## src/rtl/mem_miss_pkg.sv

```systemverilog
// Shared types and constants for the cache-miss sequencer.
package mem_miss_pkg;

    typedef enum logic [2:0] {
        S_IDLE   = 3'd0,
        S_WB     = 3'd1,
        S_WB_GAP = 3'd2,
        S_RF     = 3'd3,
        S_DONE   = 3'd4,
        S_ERR    = 3'd5
    } mm_state_e;

    localparam int LINE_BYTES          = 16;
    localparam int WORDS_PER_LINE      = 4;
    localparam int OFFSET_BITS         = $clog2(LINE_BYTES);
    localparam int DEFAULT_MEM_TIMEOUT = 16;

    function automatic logic [31:0] victim_word(input logic [127:0] line, input logic [1:0] k);
        return line[{k, 5'b00000} +: 32];
    endfunction

endpackage

```

## src/rtl/mem_access_tracker.sv

```systemverilog
// Tracks one memory access: the ready-low handshake flag and the timeout counter.
module mem_access_tracker #(
    parameter int MEM_TIMEOUT = 16
) (
    input  logic clk,
    input  logic rst,
    input  logic clr,
    input  logic req,
    input  logic mem_ready,
    output logic complete,
    output logic timeout
);

    localparam logic [7:0] CNT_LAST = 8'(MEM_TIMEOUT - 1);

    logic       seen_low_q, seen_low_d;
    logic [7:0] cnt_q, cnt_d;

    // Both restart whenever no request is on the bus, so each access starts fresh.
    always_comb begin
        seen_low_d = seen_low_q;
        cnt_d      = cnt_q;
        if (clr || !req) begin
            seen_low_d = 1'b0;
            cnt_d      = 8'd0;
        end else begin
            cnt_d = cnt_q + 8'd1;
            if (!mem_ready) begin
                seen_low_d = 1'b1;
            end else begin
                seen_low_d = seen_low_q;
            end
        end
    end

    always_ff @(posedge clk or negedge rst) begin
        if (!rst) begin
            seen_low_q <= 1'b0;
            cnt_q      <= 8'd0;
        end else begin
            seen_low_q <= seen_low_d;
            cnt_q      <= cnt_d;
        end
    end

    // A ready-high before any low sample is the idle level, not a completion.
    assign complete = req & seen_low_q & mem_ready;
    assign timeout  = req & ~complete & (cnt_q == CNT_LAST);

endmodule

```

## src/rtl/mem_miss_handler.sv

```systemverilog
// Cache-miss sequencer: optional four-word victim writeback, then one block refill.
module mem_miss_handler
    import mem_miss_pkg::*;
#(
    parameter int MEM_TIMEOUT = DEFAULT_MEM_TIMEOUT
) (
    input  logic         clk,
    input  logic         rst,
    input  logic         clr,
    input  logic         miss_req,
    input  logic [31:0]  miss_addr,
    input  logic         dirty,
    input  logic [31:0]  victim_addr,
    input  logic [127:0] victim_data,
    output logic         miss_ack,
    output logic         refill_valid,
    output logic [127:0] refill_data,
    output logic         busy,
    output logic         err,
    output logic         mem_read,
    output logic         mem_write,
    output logic [31:0]  mem_addr,
    output logic [31:0]  mem_wdata,
    input  logic [127:0] mem_block_rdata,
    input  logic         mem_ready,
    output logic         mem_clr
);

    localparam logic [1:0] LAST_WORD = 2'(WORDS_PER_LINE - 1);

    mm_state_e state_q, state_d;
    logic [1:0]             k_q, k_d;
    logic [31:OFFSET_BITS]  miss_line_q, miss_line_d;
    logic [31:OFFSET_BITS]  victim_line_q, victim_line_d;
    logic [127:0]           victim_data_q, victim_data_d;
    logic [127:0]           refill_data_q, refill_data_d;
    logic                   miss_ack_q, miss_ack_d, refill_valid_q, refill_valid_d;
    logic                   busy_q, busy_d, err_q, err_d, mem_clr_q, mem_clr_d;
    logic                   mem_read_q, mem_read_d, mem_write_q, mem_write_d;
    logic [31:0]            mem_addr_q, mem_addr_d, mem_wdata_q, mem_wdata_d;
    logic                   acc_complete_s, acc_timeout_s;
    logic                   unused_s;

    assign unused_s = ^{miss_addr[OFFSET_BITS-1:0], victim_addr[OFFSET_BITS-1:0]};

    mem_access_tracker #(.MEM_TIMEOUT(MEM_TIMEOUT)) u_tracker (
        .clk       (clk),
        .rst       (rst),
        .clr       (clr),
        .req       (mem_read_q | mem_write_q),
        .mem_ready (mem_ready),
        .complete  (acc_complete_s),
        .timeout   (acc_timeout_s)
    );

    // State register.
    always_ff @(posedge clk or negedge rst) begin
        if (!rst) begin
            state_q <= S_IDLE;
        end else begin
            state_q <= state_d;
        end
    end

    // Next-state and latched-context logic; clr overrides everything.
    always_comb begin
        state_d       = state_q;
        k_d           = k_q;
        miss_line_d   = miss_line_q;
        victim_line_d = victim_line_q;
        victim_data_d = victim_data_q;
        refill_data_d = refill_data_q;
        if (clr) begin
            state_d = S_IDLE;
            k_d     = 2'd0;
        end else begin
            case (state_q)
                S_IDLE: begin
                    if (miss_req) begin
                        miss_line_d   = miss_addr[31:OFFSET_BITS];
                        victim_line_d = victim_addr[31:OFFSET_BITS];
                        victim_data_d = victim_data;
                        k_d           = 2'd0;
                        state_d       = dirty ? S_WB : S_RF;
                    end else begin
                        state_d = S_IDLE;
                    end
                end
                S_WB: begin
                    if (acc_timeout_s)       state_d = S_ERR;
                    else if (acc_complete_s) state_d = S_WB_GAP;
                    else                     state_d = S_WB;
                end
                S_WB_GAP: begin
                    if (k_q == LAST_WORD) begin
                        state_d = S_RF;
                    end else begin
                        k_d     = k_q + 2'd1;
                        state_d = S_WB;
                    end
                end
                S_RF: begin
                    if (acc_timeout_s) begin
                        state_d = S_ERR;
                    end else if (acc_complete_s) begin
                        refill_data_d = mem_block_rdata;
                        state_d       = S_DONE;
                    end else begin
                        state_d = S_RF;
                    end
                end
                S_DONE:  state_d = S_IDLE;
                S_ERR:   state_d = S_ERR;
                default: state_d = S_IDLE;
            endcase
        end
    end

    // Outputs decoded from the next state so every output leaves a flop.
    always_comb begin
        mem_read_d     = (state_d == S_RF);
        mem_write_d    = (state_d == S_WB);
        miss_ack_d     = (state_d == S_DONE);
        refill_valid_d = (state_d == S_DONE);
        busy_d         = (state_d != S_IDLE);
        err_d          = (state_d == S_ERR);
        mem_clr_d      = clr | acc_timeout_s;
        mem_addr_d     = mem_addr_q;
        mem_wdata_d    = mem_wdata_q;
        if (state_d == S_WB) begin
            mem_addr_d  = {victim_line_d, k_d, 2'b00};
            mem_wdata_d = victim_word(victim_data_d, k_d);
        end else if (state_d == S_RF) begin
            mem_addr_d  = {miss_line_d, {OFFSET_BITS{1'b0}}};
        end else begin
            mem_addr_d  = mem_addr_q;
        end
    end

    always_ff @(posedge clk or negedge rst) begin
        if (!rst) begin
            k_q            <= 2'd0;
            miss_line_q    <= '0;
            victim_line_q  <= '0;
            victim_data_q  <= 128'd0;
            refill_data_q  <= 128'd0;
            miss_ack_q     <= 1'b0;
            refill_valid_q <= 1'b0;
            busy_q         <= 1'b0;
            err_q          <= 1'b0;
            mem_clr_q      <= 1'b0;
            mem_read_q     <= 1'b0;
            mem_write_q    <= 1'b0;
            mem_addr_q     <= 32'd0;
            mem_wdata_q    <= 32'd0;
        end else begin
            k_q            <= k_d;
            miss_line_q    <= miss_line_d;
            victim_line_q  <= victim_line_d;
            victim_data_q  <= victim_data_d;
            refill_data_q  <= refill_data_d;
            miss_ack_q     <= miss_ack_d;
            refill_valid_q <= refill_valid_d;
            busy_q         <= busy_d;
            err_q          <= err_d;
            mem_clr_q      <= mem_clr_d;
            mem_read_q     <= mem_read_d;
            mem_write_q    <= mem_write_d;
            mem_addr_q     <= mem_addr_d;
            mem_wdata_q    <= mem_wdata_d;
        end
    end

    assign miss_ack     = miss_ack_q;
    assign refill_valid = refill_valid_q;
    assign refill_data  = refill_data_q;
    assign busy         = busy_q;
    assign err          = err_q;
    assign mem_read     = mem_read_q;
    assign mem_write    = mem_write_q;
    assign mem_addr     = mem_addr_q;
    assign mem_wdata    = mem_wdata_q;
    assign mem_clr      = mem_clr_q;

endmodule

```

## config.mk

```make
export PLATFORM = ihp-sg13g2
export DESIGN_NAME = mem_miss_handler
export DESIGN_NICKNAME = d
export VERILOG_FILES = /design/src/rtl/mem_miss_pkg.sv /design/src/rtl/mem_access_tracker.sv /design/src/rtl/mem_miss_handler.sv
export SDC_FILE = /design/constraint.sdc
export NUM_CORES = 1
export LEC_CHECK = 0
export ABC_AREA = 0
export BUFFER_PORTS_ARGS = -buffer_cell sg13g2_buf_2
export CAP_MARGIN = 20
export CORE_ASPECT_RATIO = 2
export CORE_MARGIN = 30
export CORE_UTILIZATION = 50
export DETAILED_ROUTE_END_ITERATION = 16
export HOLD_SLACK_MARGIN = 0.03
export PLACE_DENSITY = 0.8
export SLEW_MARGIN = 25
export SYNTH_ARGS = -nofsm -noshare
export SYNTH_HDL_FRONTEND = slang
export SYNTH_SLANG_ARGS = --single-unit
```

## constraint.sdc

```tcl
create_clock -name clk -period 1.6 [get_ports clk]
set_input_delay 0.08 -clock clk [delete_from_list [all_inputs] [get_ports clk]]
set_output_delay 0.08 -clock clk [all_outputs]
set_load 0.02 [all_outputs]
```

[Word-level counts from Yosys, hierarchy flattened]
Cells that the tools add are included.
W data, S select, Z words.
Storage, ports and cells
  register bits after elaboration: 396
  input port bits: 326
  output and inout bits: 199
Cells by class
  bitwise gates (word level): 9
  equal/unequal tests: 11
  shift operators: 1
  add/sub/neg operators: 2
  reduce and logical (&&, ||, !) cells: 6
  multiplexer cells: 27
Operators with widths (number)
  $mux W128: 3
  $mux W28: 6
  $shiftx A128 B8 Y32: 1
  $mux W32: 2
  $pmux W3 S5: 1
  $mux W2: 7
  $mux W3: 4
  $eq A3 B2 Y1 const B: 3
  $eq A3 B3 Y1 const B: 3
  $add A8 B1 Y8 const B: 1
  $eq A8 B4 Y1 const B: 1
  $mux W8: 1
  $eq A3 B1 Y1 const B: 2
  $and A1 B1 Y1: 4
  $pmux W2 S2: 1
  $reduce_and A4 Y1: 1
  $logic_not A3 Y1: 1
  $not A1 Y1: 3
  $reduce_bool A3 Y1: 1
  $add A2 B1 Y2 const B: 1
  $eq A2 B2 Y1 const B: 1
  $mux W1: 2
  $ne A2 B1 Y1 const B: 1
  $or A1 B1 Y1: 2
  3 further kinds: 3

[Logic depth before layout (Yosys ltp)]
Gate-level depths: netlist of run 1.
  depth in word-level cells: 12
  depth in mapped cells: 11

[Cells and area by module]
From an unflattened synthesis of run 1, not the netlist that was laid out.
Second synthesis, totals
  cells, all modules: 1287
  area, all modules: 30963.3 sq um
Modules (own cells, without submodules)
  mem_miss_handler: cells each 1244, area each 30175.9 sq um, sequential area each 18860.7 sq um, times used 1
  mem_access_tracker: cells each 43, area each 787.4 sq um, sequential area each 440.9 sq um, times used 1

[Worst setup path before layout of run 1]
Ideal clock, no wire load.
  path kind: register to register
  start point: register u_tracker.cnt_q[1]
  end point: register mem_wdata_q[10] (netlist: mem_wdata[10])
  slack: 299 ps
  stages on the path, launching flop included: 10
  arrival: 1179 ps
  cell sequence: dfrbpq_1 -> and4_1 -> buf_8 -> nand3_1 -> nand4_1 -> and2_1 -> and3_1 -> buf_8 -> buf_16 -> mux2_1
On the way
  cells in the longest elaborated chain, start to end: 6
RTL lines
  from (decl): line mem_access_tracker.sv:17  | logic [7:0] cnt_q, cnt_d;
  from (signal assigned): line mem_access_tracker.sv:42  | cnt_q <= cnt_d;
  $eq A8 B4 Y1 (*): line mem_access_tracker.sv:48  | assign timeout = req & ~complete & (cnt_q == CNT_LAST);
  $and A1 B1 Y1 (*): line mem_access_tracker.sv:48
  $mux W3, on equally long branches: line mem_miss_handler.sv:103, mem_miss_handler.sv:90
  $pmux W3 S5 (*): line mem_miss_handler.sv:77  | case (state_q)
  $mux W3 (*): line mem_miss_handler.sv:73  | if (clr) begin
  $eq A3 B1 Y1 (*): line mem_miss_handler.sv:130  | if (state_d == S_WB) begin
  to (signal assigned): line mem_miss_handler.sv:170  | mem_wdata_q <= mem_wdata_d;
  to (decl): line mem_miss_handler.sv:40  | logic [31:0] mem_addr_q, mem_addr_d, mem_wdata_q, mem_wdata_d;
Mark *: on every way between the ends. The rest lies on a longest branch, timed or not.
A chain may end at the register's enable or synchronous reset.

[Worst setup path in the final report of run 1]
  start point: register u_tracker.cnt_q[1]
  end point: register mem_wdata_q[8] (netlist: mem_wdata[8])
The elaborated chain is that of the path after synthesis.

==> results of run 1 <==
==> layout make-up <==
| cell class | count | area [um2] |
|---|---|---|
| Clock buffer | 66 | 2990 |
| Fill cell | 2144 | 16500 |
| Inverter | 71 | 394 |
| Multi-Input combinational cell | 793 | 10600 |
| Sequential cell | 394 | 19300 |
| Tie cell | 2 | 14.5 |
| Timing Repair Buffer | 1098 | 12500 |
==> layout by cell type (no fill, tap or decap), drive strengths merged, types with 3 or more instances in the layout <==
master,count
a21o,38
a21oi,36
a221oi,67
and2,5
and4,3
buf,851
dfrbpq,394
dlygate4sd3,313
inv,71
mux2,315
nand2,70
nand2b,27
nand3,60
nand4,5
nor2,46
nor2b,5
nor4,33
o21ai,34
or2,34
xor2,5
==> metal layers <==
layer	global-route usage (%)	part of all wire, %	vias up
Metal5	0.0553	0.16	-
Metal4	1.37	7.1	14
Metal3	17.9	40	856
Metal2	34.3	53	8004
Metal1	-	-	7268
==> timing repair <==
item                                   CTS  global route
setup buffers                            0            11
pin swaps                                0            13
resized for setup                        3            30
hold buffers                           313             0
endpoints found under the hold margin  314             0
setup endpoints to repair               16            56
==> cell families after synthesis <==
kind of cell           Yosys count  synth area share, %
other                            1               0.0230
XOR/XNOR                         7                0.322
multiplexers                   315                 18.1
buffers and inverters          178                 5.58
AO/OA/AOI/OAI                  175                 6.63
flip-flops                     394                 61.1
AND/OR/NAND/NOR                296                 8.27
==> where the power goes <==
part           total, mW  switching (mW)  internal (mW)
registers           16.2           0.594           15.6
clock network       9.05            3.06           5.99
logic               4.14            1.98           2.16
==> state kept, by name (all words and copies together) (netlist names) <==
register	count
u_tracker.cnt_q	8
mem_write	1
state_q	3
k_q	2
victim_data_q	128
u_tracker.seen_low_q	1
refill_valid	1
busy	1
mem_clr	1
refill_data	128
mem_wdata	32
mem_read	1
victim_line_q	28
err	1
mem_addr	30
miss_line_q	28
==> path summary, 6_finish.rpt <==
check	start	to	slack, ns	cells past startpoint
worst max-delay path	u_tracker.cnt_q[1]	mem_wdata[8]	0.05	10
worst min-delay path	rst	victim_data_q[126]	0.13	2
worst max register to register	u_tracker.cnt_q[1]	mem_wdata[8]	0.05	10
worst min register to register	victim_data_q[0]	victim_data_q[0]	0.30	2
max in group asynchronous	rst	victim_data_q[76]	0.92	4
min in group clk	clr	state_q[2]	0.16	3
==> report_table.html, run 1 <==
<table>
<tr><th>Metric</th><th>Value</th></tr>
<tr><th colspan="2">Outcome</th></tr>
<tr><td>Outcome</td><td>complete, no violations</td></tr>
<tr><th colspan="2">Placement</th></tr>
<tr><td>Post-place instance area</td><td>37500 um2</td></tr>
<tr><td>Instance count after placement with tap cells included</td><td>2034</td></tr>
<tr><td>Global placement routability congestion</td><td>0.631</td></tr>
<tr><td>Detail Placement HPWL</td><td>67700 um</td></tr>
<tr><td>Post-Place Setup Slack</td><td>-0.0969 ns</td></tr>
<tr><td>Port Buffer Count</td><td>514</td></tr>
<tr><th colspan="2">Clock network</th></tr>
<tr><td>CTS tree</td><td>built</td></tr>
<tr><td>Root Driver</td><td>buf_16</td></tr>
<tr><td>Maximum count of clock buffers along a single path</td><td>3</td></tr>
<tr><td>H-tree depth</td><td>3</td></tr>
<tr><td>Clock slew seen by the registers of the worst setup and hold paths</td><td>0.03 ns</td></tr>
<tr><td>Number of buffers created by CTS</td><td>59</td></tr>
<tr><td>Number of sinks driven by the clock tree</td><td>394</td></tr>
<tr><td>Insertion delay of the later-clocked pin in the worst-skew pair</td><td>0.29 ns</td></tr>
<tr><th colspan="2">Floorplan</th></tr>
<tr><td>DIE AREA</td><td>98800 um2</td></tr>
<tr><td>Floorplan die height</td><td>416 um</td></tr>
<tr><td>Core outline area</td><td>62300 um2</td></tr>
<tr><td>Width of the die</td><td>238 um</td></tr>
<tr><td>Ports placed on the boundary</td><td>525</td></tr>
<tr><td>Number of rows in the core area</td><td>93</td></tr>
<tr><td>TAP cells</td><td>0</td></tr>
<tr><td>Initial core utilization</td><td>50.7%</td></tr>
<tr><th colspan="2">Logic synthesis</th></tr>
<tr><td>Synthesized area per cell</td><td>23.1 um2</td></tr>
<tr><td>Number of distinct library cells after synthesis</td><td>36</td></tr>
<tr><td>Post-synthesis cell type with the largest combined area</td><td>dfrbpq_1</td></tr>
<tr><td>Number of standard cells after synthesis</td><td>1366</td></tr>
<tr><td>Leading cell types by count after synthesis</td><td>dfrbpq_1, mux2_1, inv_1</td></tr>
<tr><td>Number of storage elements in the synthesis netlist</td><td>394</td></tr>
<tr><td>Sequential element share of the synthesized area</td><td>61.1%</td></tr>
<tr><td>Dominant synthesized flop cell</td><td>dfrbpq_1</td></tr>
<tr><td>Synth top area cells</td><td>dfrbpq_1, mux2_1, a221oi_1</td></tr>
<tr><td>Total of warnings raised by yosys</td><td>1</td></tr>
<tr><td>Library cell with the highest instance count after synthesis</td><td>dfrbpq_1</td></tr>
<tr><td>Area of the mapped netlist</td><td>31600 um2</td></tr>
<tr><td>Area fraction of the dominant cell type after synthesis</td><td>61.1%</td></tr>
<tr><th colspan="2">Routing</th></tr>
<tr><td>DR vias</td><td>16100</td></tr>
<tr><td>Count of TritonRoute iterations in the first routing pass</td><td>5</td></tr>
<tr><td>Post-route ant nets</td><td>0</td></tr>
<tr><td>Via count normalized by instance count</td><td>6.66</td></tr>
<tr><td>Initial drt markers</td><td>1474</td></tr>
<tr><td>WL Metal4</td><td>7160 um</td></tr>
<tr><td>Avg WL per Cell</td><td>41.3 um</td></tr>
<tr><td>Total Wirelength</td><td>100000 um</td></tr>
<tr><td>Metal3 WL</td><td>40100 um</td></tr>
<tr><td>Total routed wire length on the Metal2 layer</td><td>52800 um</td></tr>
<tr><td>Number of design rule violations left after detail routing</td><td>0</td></tr>
<tr><th colspan="2">Critical path</th></tr>
<tr><td>Critical path's top delay family</td><td>simple AND/OR/NAND/NOR gates</td></tr>
<tr><td>Required time at the endpoint of the critical path</td><td>1.77 ns</td></tr>
<tr><td>Number of buffers and inverters on the critical path</td><td>4</td></tr>
<tr><td>Critical path start-end classification</td><td>flip-flop to flip-flop</td></tr>
<tr><td>Worst path arrival time</td><td>1.71 ns</td></tr>
<tr><td>Worst Path Max Fanout</td><td>8</td></tr>
<tr><td>Critical-path cell with the highest stage delay</td><td>dfrbpq_1</td></tr>
<tr><td>Cell-by-cell listing of the critical path</td><td>and4_1 -&gt; nand4_1 -&gt; nand3b_1 -&gt; buf_2 -&gt; buf_1 -&gt; nand2_2 -&gt; and3_2 -&gt; buf_1 -&gt; buf_8 -&gt; mux2_1</td></tr>
<tr><td>Startpoint type of the worst setup path</td><td>flip-flop</td></tr>
<tr><td>Worst path most repeated cell</td><td>buf_1</td></tr>
<tr><td>Delay of the slowest cell on the worst path</td><td>0.22 ns</td></tr>
<tr><td>Kind of end point of the critical path</td><td>flip-flop</td></tr>
<tr><th colspan="2">STA</th></tr>
<tr><td>Final number of setup-violating endpoints</td><td>0</td></tr>
<tr><td>Number of max-slew violations in the final report</td><td>0</td></tr>
<tr><td>Worst setup slack after layout</td><td>0.0543 ns</td></tr>
<tr><td>Number of max-fanout violations in the final report</td><td>0</td></tr>
<tr><td>Clock period minus final worst setup slack</td><td>1.55 ns</td></tr>
<tr><td>F_max</td><td>647 MHz</td></tr>
<tr><td>Setup tns final</td><td>0 ns</td></tr>
<tr><td>Clock skew after layout</td><td>0.0145 ns</td></tr>
<tr><td>Final clock period utilization by the worst path</td><td>96.6%</td></tr>
<tr><td>Hold WS</td><td>0.127 ns</td></tr>
<tr><td>Worst-margin pin slew</td><td>0.280 ns</td></tr>
<tr><td>Relative slew slack</td><td>88.8%</td></tr>
<tr><td>Hold violation count in the final report</td><td>0</td></tr>
<tr><th colspan="2">Power and ir drop</th></tr>
<tr><td>Leakage Power</td><td>1550 nW</td></tr>
<tr><td>Max rail drop VDD</td><td>0.0402 V</td></tr>
<tr><td>Total power density per cell area</td><td>640 nW/um2</td></tr>
<tr><td>Final Total Pwr</td><td>29.3 mW</td></tr>
<tr><th colspan="2">Global routing</th></tr>
<tr><td>Global-route wire length before repair</td><td>141000 um</td></tr>
<tr><td>Number of antenna violations at the first check in global routing</td><td>2</td></tr>
<tr><td>Via count of the first global-routing pass</td><td>16000</td></tr>
<tr><td>Maximum number of pins on one net before global-route repair</td><td>9</td></tr>
<tr><td>Overall global routing resource usage</td><td>12.9%</td></tr>
<tr><td>Congestion Overflow GR</td><td>0</td></tr>
<tr><th colspan="2">Layout</th></tr>
<tr><td>Count of antenna diodes in the layout</td><td>0</td></tr>
<tr><td>Area added between synthesis and finish</td><td>45.0%</td></tr>
<tr><td>Post-layout utilization of the core</td><td>73.6%</td></tr>
<tr><td>Fraction of final layout cells sized beyond drive strength 1</td><td>29.5%</td></tr>
<tr><td>Final standard cell count with taps included and fillers excluded</td><td>2424</td></tr>
<tr><td>Final design area excluding fillers</td><td>45800 um2</td></tr>
<tr><td>Nets</td><td>2745</td></tr>
<tr><th colspan="2">Job</th></tr>
<tr><td>Maximum Capacitance Violations</td><td>0</td></tr>
<tr><th colspan="2">Hold path</th></tr>
<tr><td>Hold crit path type</td><td>input port to async pin</td></tr>
</table>
(Power assumes the default switching activity.)
==> inputs of run 2 (changes only) <==
--- a/config.mk
+++ b/config.mk
@@ -8,12 +8,14 @@
 export ABC_AREA = 0
 export BUFFER_PORTS_ARGS = -buffer_cell sg13g2_buf_2
 export CAP_MARGIN = 20
+export CELL_PAD_IN_SITES_DETAIL_PLACEMENT = 0
+export CELL_PAD_IN_SITES_GLOBAL_PLACEMENT = 2
 export CORE_ASPECT_RATIO = 2
 export CORE_MARGIN = 30
-export CORE_UTILIZATION = 50
+export CORE_UTILIZATION = 37
 export DETAILED_ROUTE_END_ITERATION = 16
 export HOLD_SLACK_MARGIN = 0.03
-export PLACE_DENSITY = 0.8
+export PLACE_DENSITY = 0.91
 export SLEW_MARGIN = 25
 export SYNTH_ARGS = -nofsm -noshare
 export SYNTH_HDL_FRONTEND = slang
==> constraint.sdc (replaced) <==
create_clock -name clk -period 1.6 [get_ports clk]
set_input_delay 0.08 -clock clk [delete_from_list [all_inputs] [get_ports clk]]
set_output_delay 0.08 -clock clk [all_outputs]
set_load 0.05 [all_outputs]
==> run 2 against run 1 <==
  * Clock power is 0.9% lower
  * Maximum frequency is 2.3% higher
  * Cell area is 0.37% higher
  * Register-to-register slack better by 0.04 ns
  * Worst setup slack better by 0.035 ns
  * Largest power group unchanged
==> report_table.html, run 2 (synthesis results as in run 1) <==
<table>
<tr><th>Metric</th><th>Value</th></tr>
<tr><th colspan="2">Clock network</th></tr>
<tr><td>CTS tree</td><td>built</td></tr>
<tr><td>Root Driver</td><td>buf_16</td></tr>
<tr><td>H-tree depth</td><td>3</td></tr>
<tr><td>Number of sinks driven by the clock tree</td><td>394</td></tr>
<tr><td>Clock slew seen by the registers of the worst setup and hold paths</td><td>0.03 ns</td></tr>
<tr><td>Number of buffers created by CTS</td><td>59</td></tr>
<tr><td>Insertion delay of the later-clocked pin in the worst-skew pair</td><td>0.29 ns</td></tr>
<tr><td>Maximum count of clock buffers along a single path</td><td>3</td></tr>
<tr><th colspan="2">Global routing</th></tr>
<tr><td>Congestion Overflow GR</td><td>0</td></tr>
<tr><td>Global-route wire length before repair</td><td>130000 um</td></tr>
<tr><td>Maximum number of pins on one net before global-route repair</td><td>9</td></tr>
<tr><td>Number of antenna violations at the first check in global routing</td><td>0</td></tr>
<tr><td>Overall global routing resource usage</td><td>9.18%</td></tr>
<tr><td>Via count of the first global-routing pass</td><td>15500</td></tr>
<tr><th colspan="2">STA</th></tr>
<tr><td>Setup tns final</td><td>0 ns</td></tr>
<tr><td>Number of max-fanout violations in the final report</td><td>0</td></tr>
<tr><td>Relative slew slack</td><td>89.6%</td></tr>
<tr><td>Clock period minus final worst setup slack</td><td>1.51 ns</td></tr>
<tr><td>Worst-margin pin slew</td><td>0.261 ns</td></tr>
<tr><td>F_max</td><td>662 MHz</td></tr>
<tr><td>Hold violation count in the final report</td><td>0</td></tr>
<tr><td>Number of max-slew violations in the final report</td><td>0</td></tr>
<tr><td>Hold WS</td><td>0.107 ns</td></tr>
<tr><td>Clock skew after layout</td><td>0.0112 ns</td></tr>
<tr><td>Setup repair after global routing missed its margin</td><td>false</td></tr>
<tr><td>Final number of setup-violating endpoints</td><td>0</td></tr>
<tr><td>Final clock period utilization by the worst path</td><td>94.4%</td></tr>
<tr><td>Worst setup slack after layout</td><td>0.0893 ns</td></tr>
<tr><th colspan="2">Floorplan</th></tr>
<tr><td>TAP cells</td><td>0</td></tr>
<tr><td>Core outline area</td><td>85000 um2</td></tr>
<tr><td>Floorplan die height</td><td>473 um</td></tr>
<tr><td>DIE AREA</td><td>126000 um2</td></tr>
<tr><td>Width of the die</td><td>267 um</td></tr>
<tr><td>Initial core utilization</td><td>37.2%</td></tr>
<tr><td>Ports placed on the boundary</td><td>525</td></tr>
<tr><td>Number of rows in the core area</td><td>109</td></tr>
<tr><th colspan="2">Layout</th></tr>
<tr><td>Count of antenna diodes in the layout</td><td>0</td></tr>
<tr><td>Commonest non-fill, non-tap cells in the layout</td><td>buf_2, dfrbpq_1, mux2_1, dlygate4sd3_1, buf_1</td></tr>
<tr><td>Fill cells</td><td>4222</td></tr>
<tr><td>Fraction of final layout cells sized beyond drive strength 1</td><td>29.1%</td></tr>
<tr><td>Area added between synthesis and finish</td><td>45.5%</td></tr>
<tr><td>Most frequent standard cell in the layout excluding fill and tap cells</td><td>buf_2</td></tr>
<tr><td>Nets</td><td>2750</td></tr>
<tr><td>Sequential cell area in the final layout</td><td>19300 um2</td></tr>
<tr><td>Total area of multi-input combinational cells</td><td>10600 um2</td></tr>
<tr><th colspan="2">Routing</th></tr>
<tr><td>Count of TritonRoute iterations in the first routing pass</td><td>4</td></tr>
<tr><td>Via count normalized by instance count</td><td>6.10</td></tr>
<tr><td>Number of design rule violations left after detail routing</td><td>0</td></tr>
<tr><td>Initial drt markers</td><td>999</td></tr>
<tr><td>Post-route ant nets</td><td>0</td></tr>
<tr><td>Total Wirelength</td><td>90900 um</td></tr>
<tr><td>Avg WL per Cell</td><td>37.4 um</td></tr>
<tr><td>DR vias</td><td>14800</td></tr>
<tr><th colspan="2">Placement</th></tr>
<tr><td>Detail Placement HPWL</td><td>69900 um</td></tr>
<tr><td>Post-Place Setup Slack</td><td>-0.00973 ns</td></tr>
<tr><td>Global placement routability congestion</td><td>0.592</td></tr>
<tr><td>Port Buffer Count</td><td>514</td></tr>
<tr><th colspan="2">Hold path</th></tr>
<tr><td>Hold crit path type</td><td>input port to flip-flop</td></tr>
<tr><th colspan="2">Critical path</th></tr>
<tr><td>Cell-by-cell listing of the critical path</td><td>dlygate4sd3_1 -&gt; buf_2 -&gt; and2_1 -&gt; and2_1 -&gt; a21o_1 -&gt; a21oi_2 -&gt; buf_1 -&gt; buf_1 -&gt; and4_1 -&gt; or3_1</td></tr>
<tr><td>Required time at the endpoint of the critical path</td><td>1.77 ns</td></tr>
<tr><td>Delay of the slowest cell on the worst path</td><td>0.38 ns</td></tr>
<tr><td>Critical-path cell with the highest stage delay</td><td>dlygate4sd3_1</td></tr>
<tr><td>Startpoint type of the worst setup path</td><td>input port</td></tr>
<tr><td>Kind of end point of the critical path</td><td>flip-flop</td></tr>
<tr><td>Critical path start-end classification</td><td>input port to flip-flop</td></tr>
<tr><td>Worst Path Max Fanout</td><td>8</td></tr>
<tr><td>Worst path arrival time</td><td>1.68 ns</td></tr>
<tr><th colspan="2">Power and ir drop</th></tr>
<tr><td>Total power density per cell area</td><td>648 nW/um2</td></tr>
<tr><td>Max rail drop VDD</td><td>0.0137 V</td></tr>
<tr><td>Leakage Power</td><td>2900 nW</td></tr>
<tr><td>Final Total Pwr</td><td>29.8 mW</td></tr>
<tr><th colspan="2">Outcome</th></tr>
<tr><td>Outcome</td><td>complete, no violations</td></tr>
<tr><th colspan="2">Job</th></tr>
<tr><td>Maximum Capacitance Violations</td><td>0</td></tr>
</table>
-- run 2: changes by cell type in the layout (fill, tap and decap cells not counted), moves of 3 or more --
cell,delta
buf_8,+4
buf_2,-7
nor4_1,+5
dfrbpq_1,+3
dfrbpq_2,-3
buf_16,+4
nor4_2,-5
buf_1,+5
-- run 2: cell type report --
cell class              count  share of cell area, %
flip-flops and latches    394                   42.0
repair buffers           1103                   27.6
multi-input cells         793                   23.0
clock buffers              66                   6.51
inverters                  71                  0.856
tie cells                   2                 0.0316
-- run 2: per-layer routing --
metal | wire [um] | global-route usage (%) | up-vias
Metal5 | 0 | 0 | -
Metal4 | 3160 | 0.423 | 0
Metal3 | 36800 | 13.2 | 356
Metal2 | 50900 | 24.4 | 7164
Metal1 | - | - | 7288
-- run 2: where the power goes --
| part | switching, mW | total (mW) | internal (mW) |
|---|---|---|---|
| sequential | 0.547 | 16.1 | 15.6 |
| combinational | 2.54 | 4.74 | 2.20 |
| clock | 2.98 | 8.97 | 5.99 |
| total | 6.07 | 29.8 | 23.7 |
-- run 2: per-stage QoR --
step | instances | util (%) | instance area [um2]
floorplan | 1367 | - | 31600
global placement | 2041 | 44.4 | 37700
detailed placement | 2041 | 44.4 | 37700
CTS | 2421 | 54.0 | 45900
global route | 2429 | 54.1 | 46000
finish | 2429 | 54.1 | 46000
-- run 2: worst max-delay path, delay by kind of cell --
family | cells | cell delay [ns]
AOI/OAI and AO/OA | 2 | 0.24
and+or+nand+nor | 4 | 0.47
buffers and inverters | 4 | 0.90
-- run 2: final timing paths --
kind / startpoint / endpoint / slack, ns / cells after the start
max: mem_ready / mem_addr[31] / 0.09 / 10
min: clr / k_q[1] / 0.11 / 4
max reg2reg: mem_read / mem_addr[28] / 0.09 / 9
min reg2reg: victim_data_q[0] / victim_data_q[0] / 0.30 / 2
max in group asynchronous: rst / mem_addr[9] / 0.90 / 5
min in group asynchronous: rst / miss_line_q[26] / 0.21 / 3
-- run 2: timing repair --
action,in CTS,in global routing
cloned,0,0
setup endpoints to repair,19,74
setup buffers,1,8
hold buffers,313,0
pin swaps,1,5
endpoints found under the hold margin,314,0
gates resized for setup,2,8
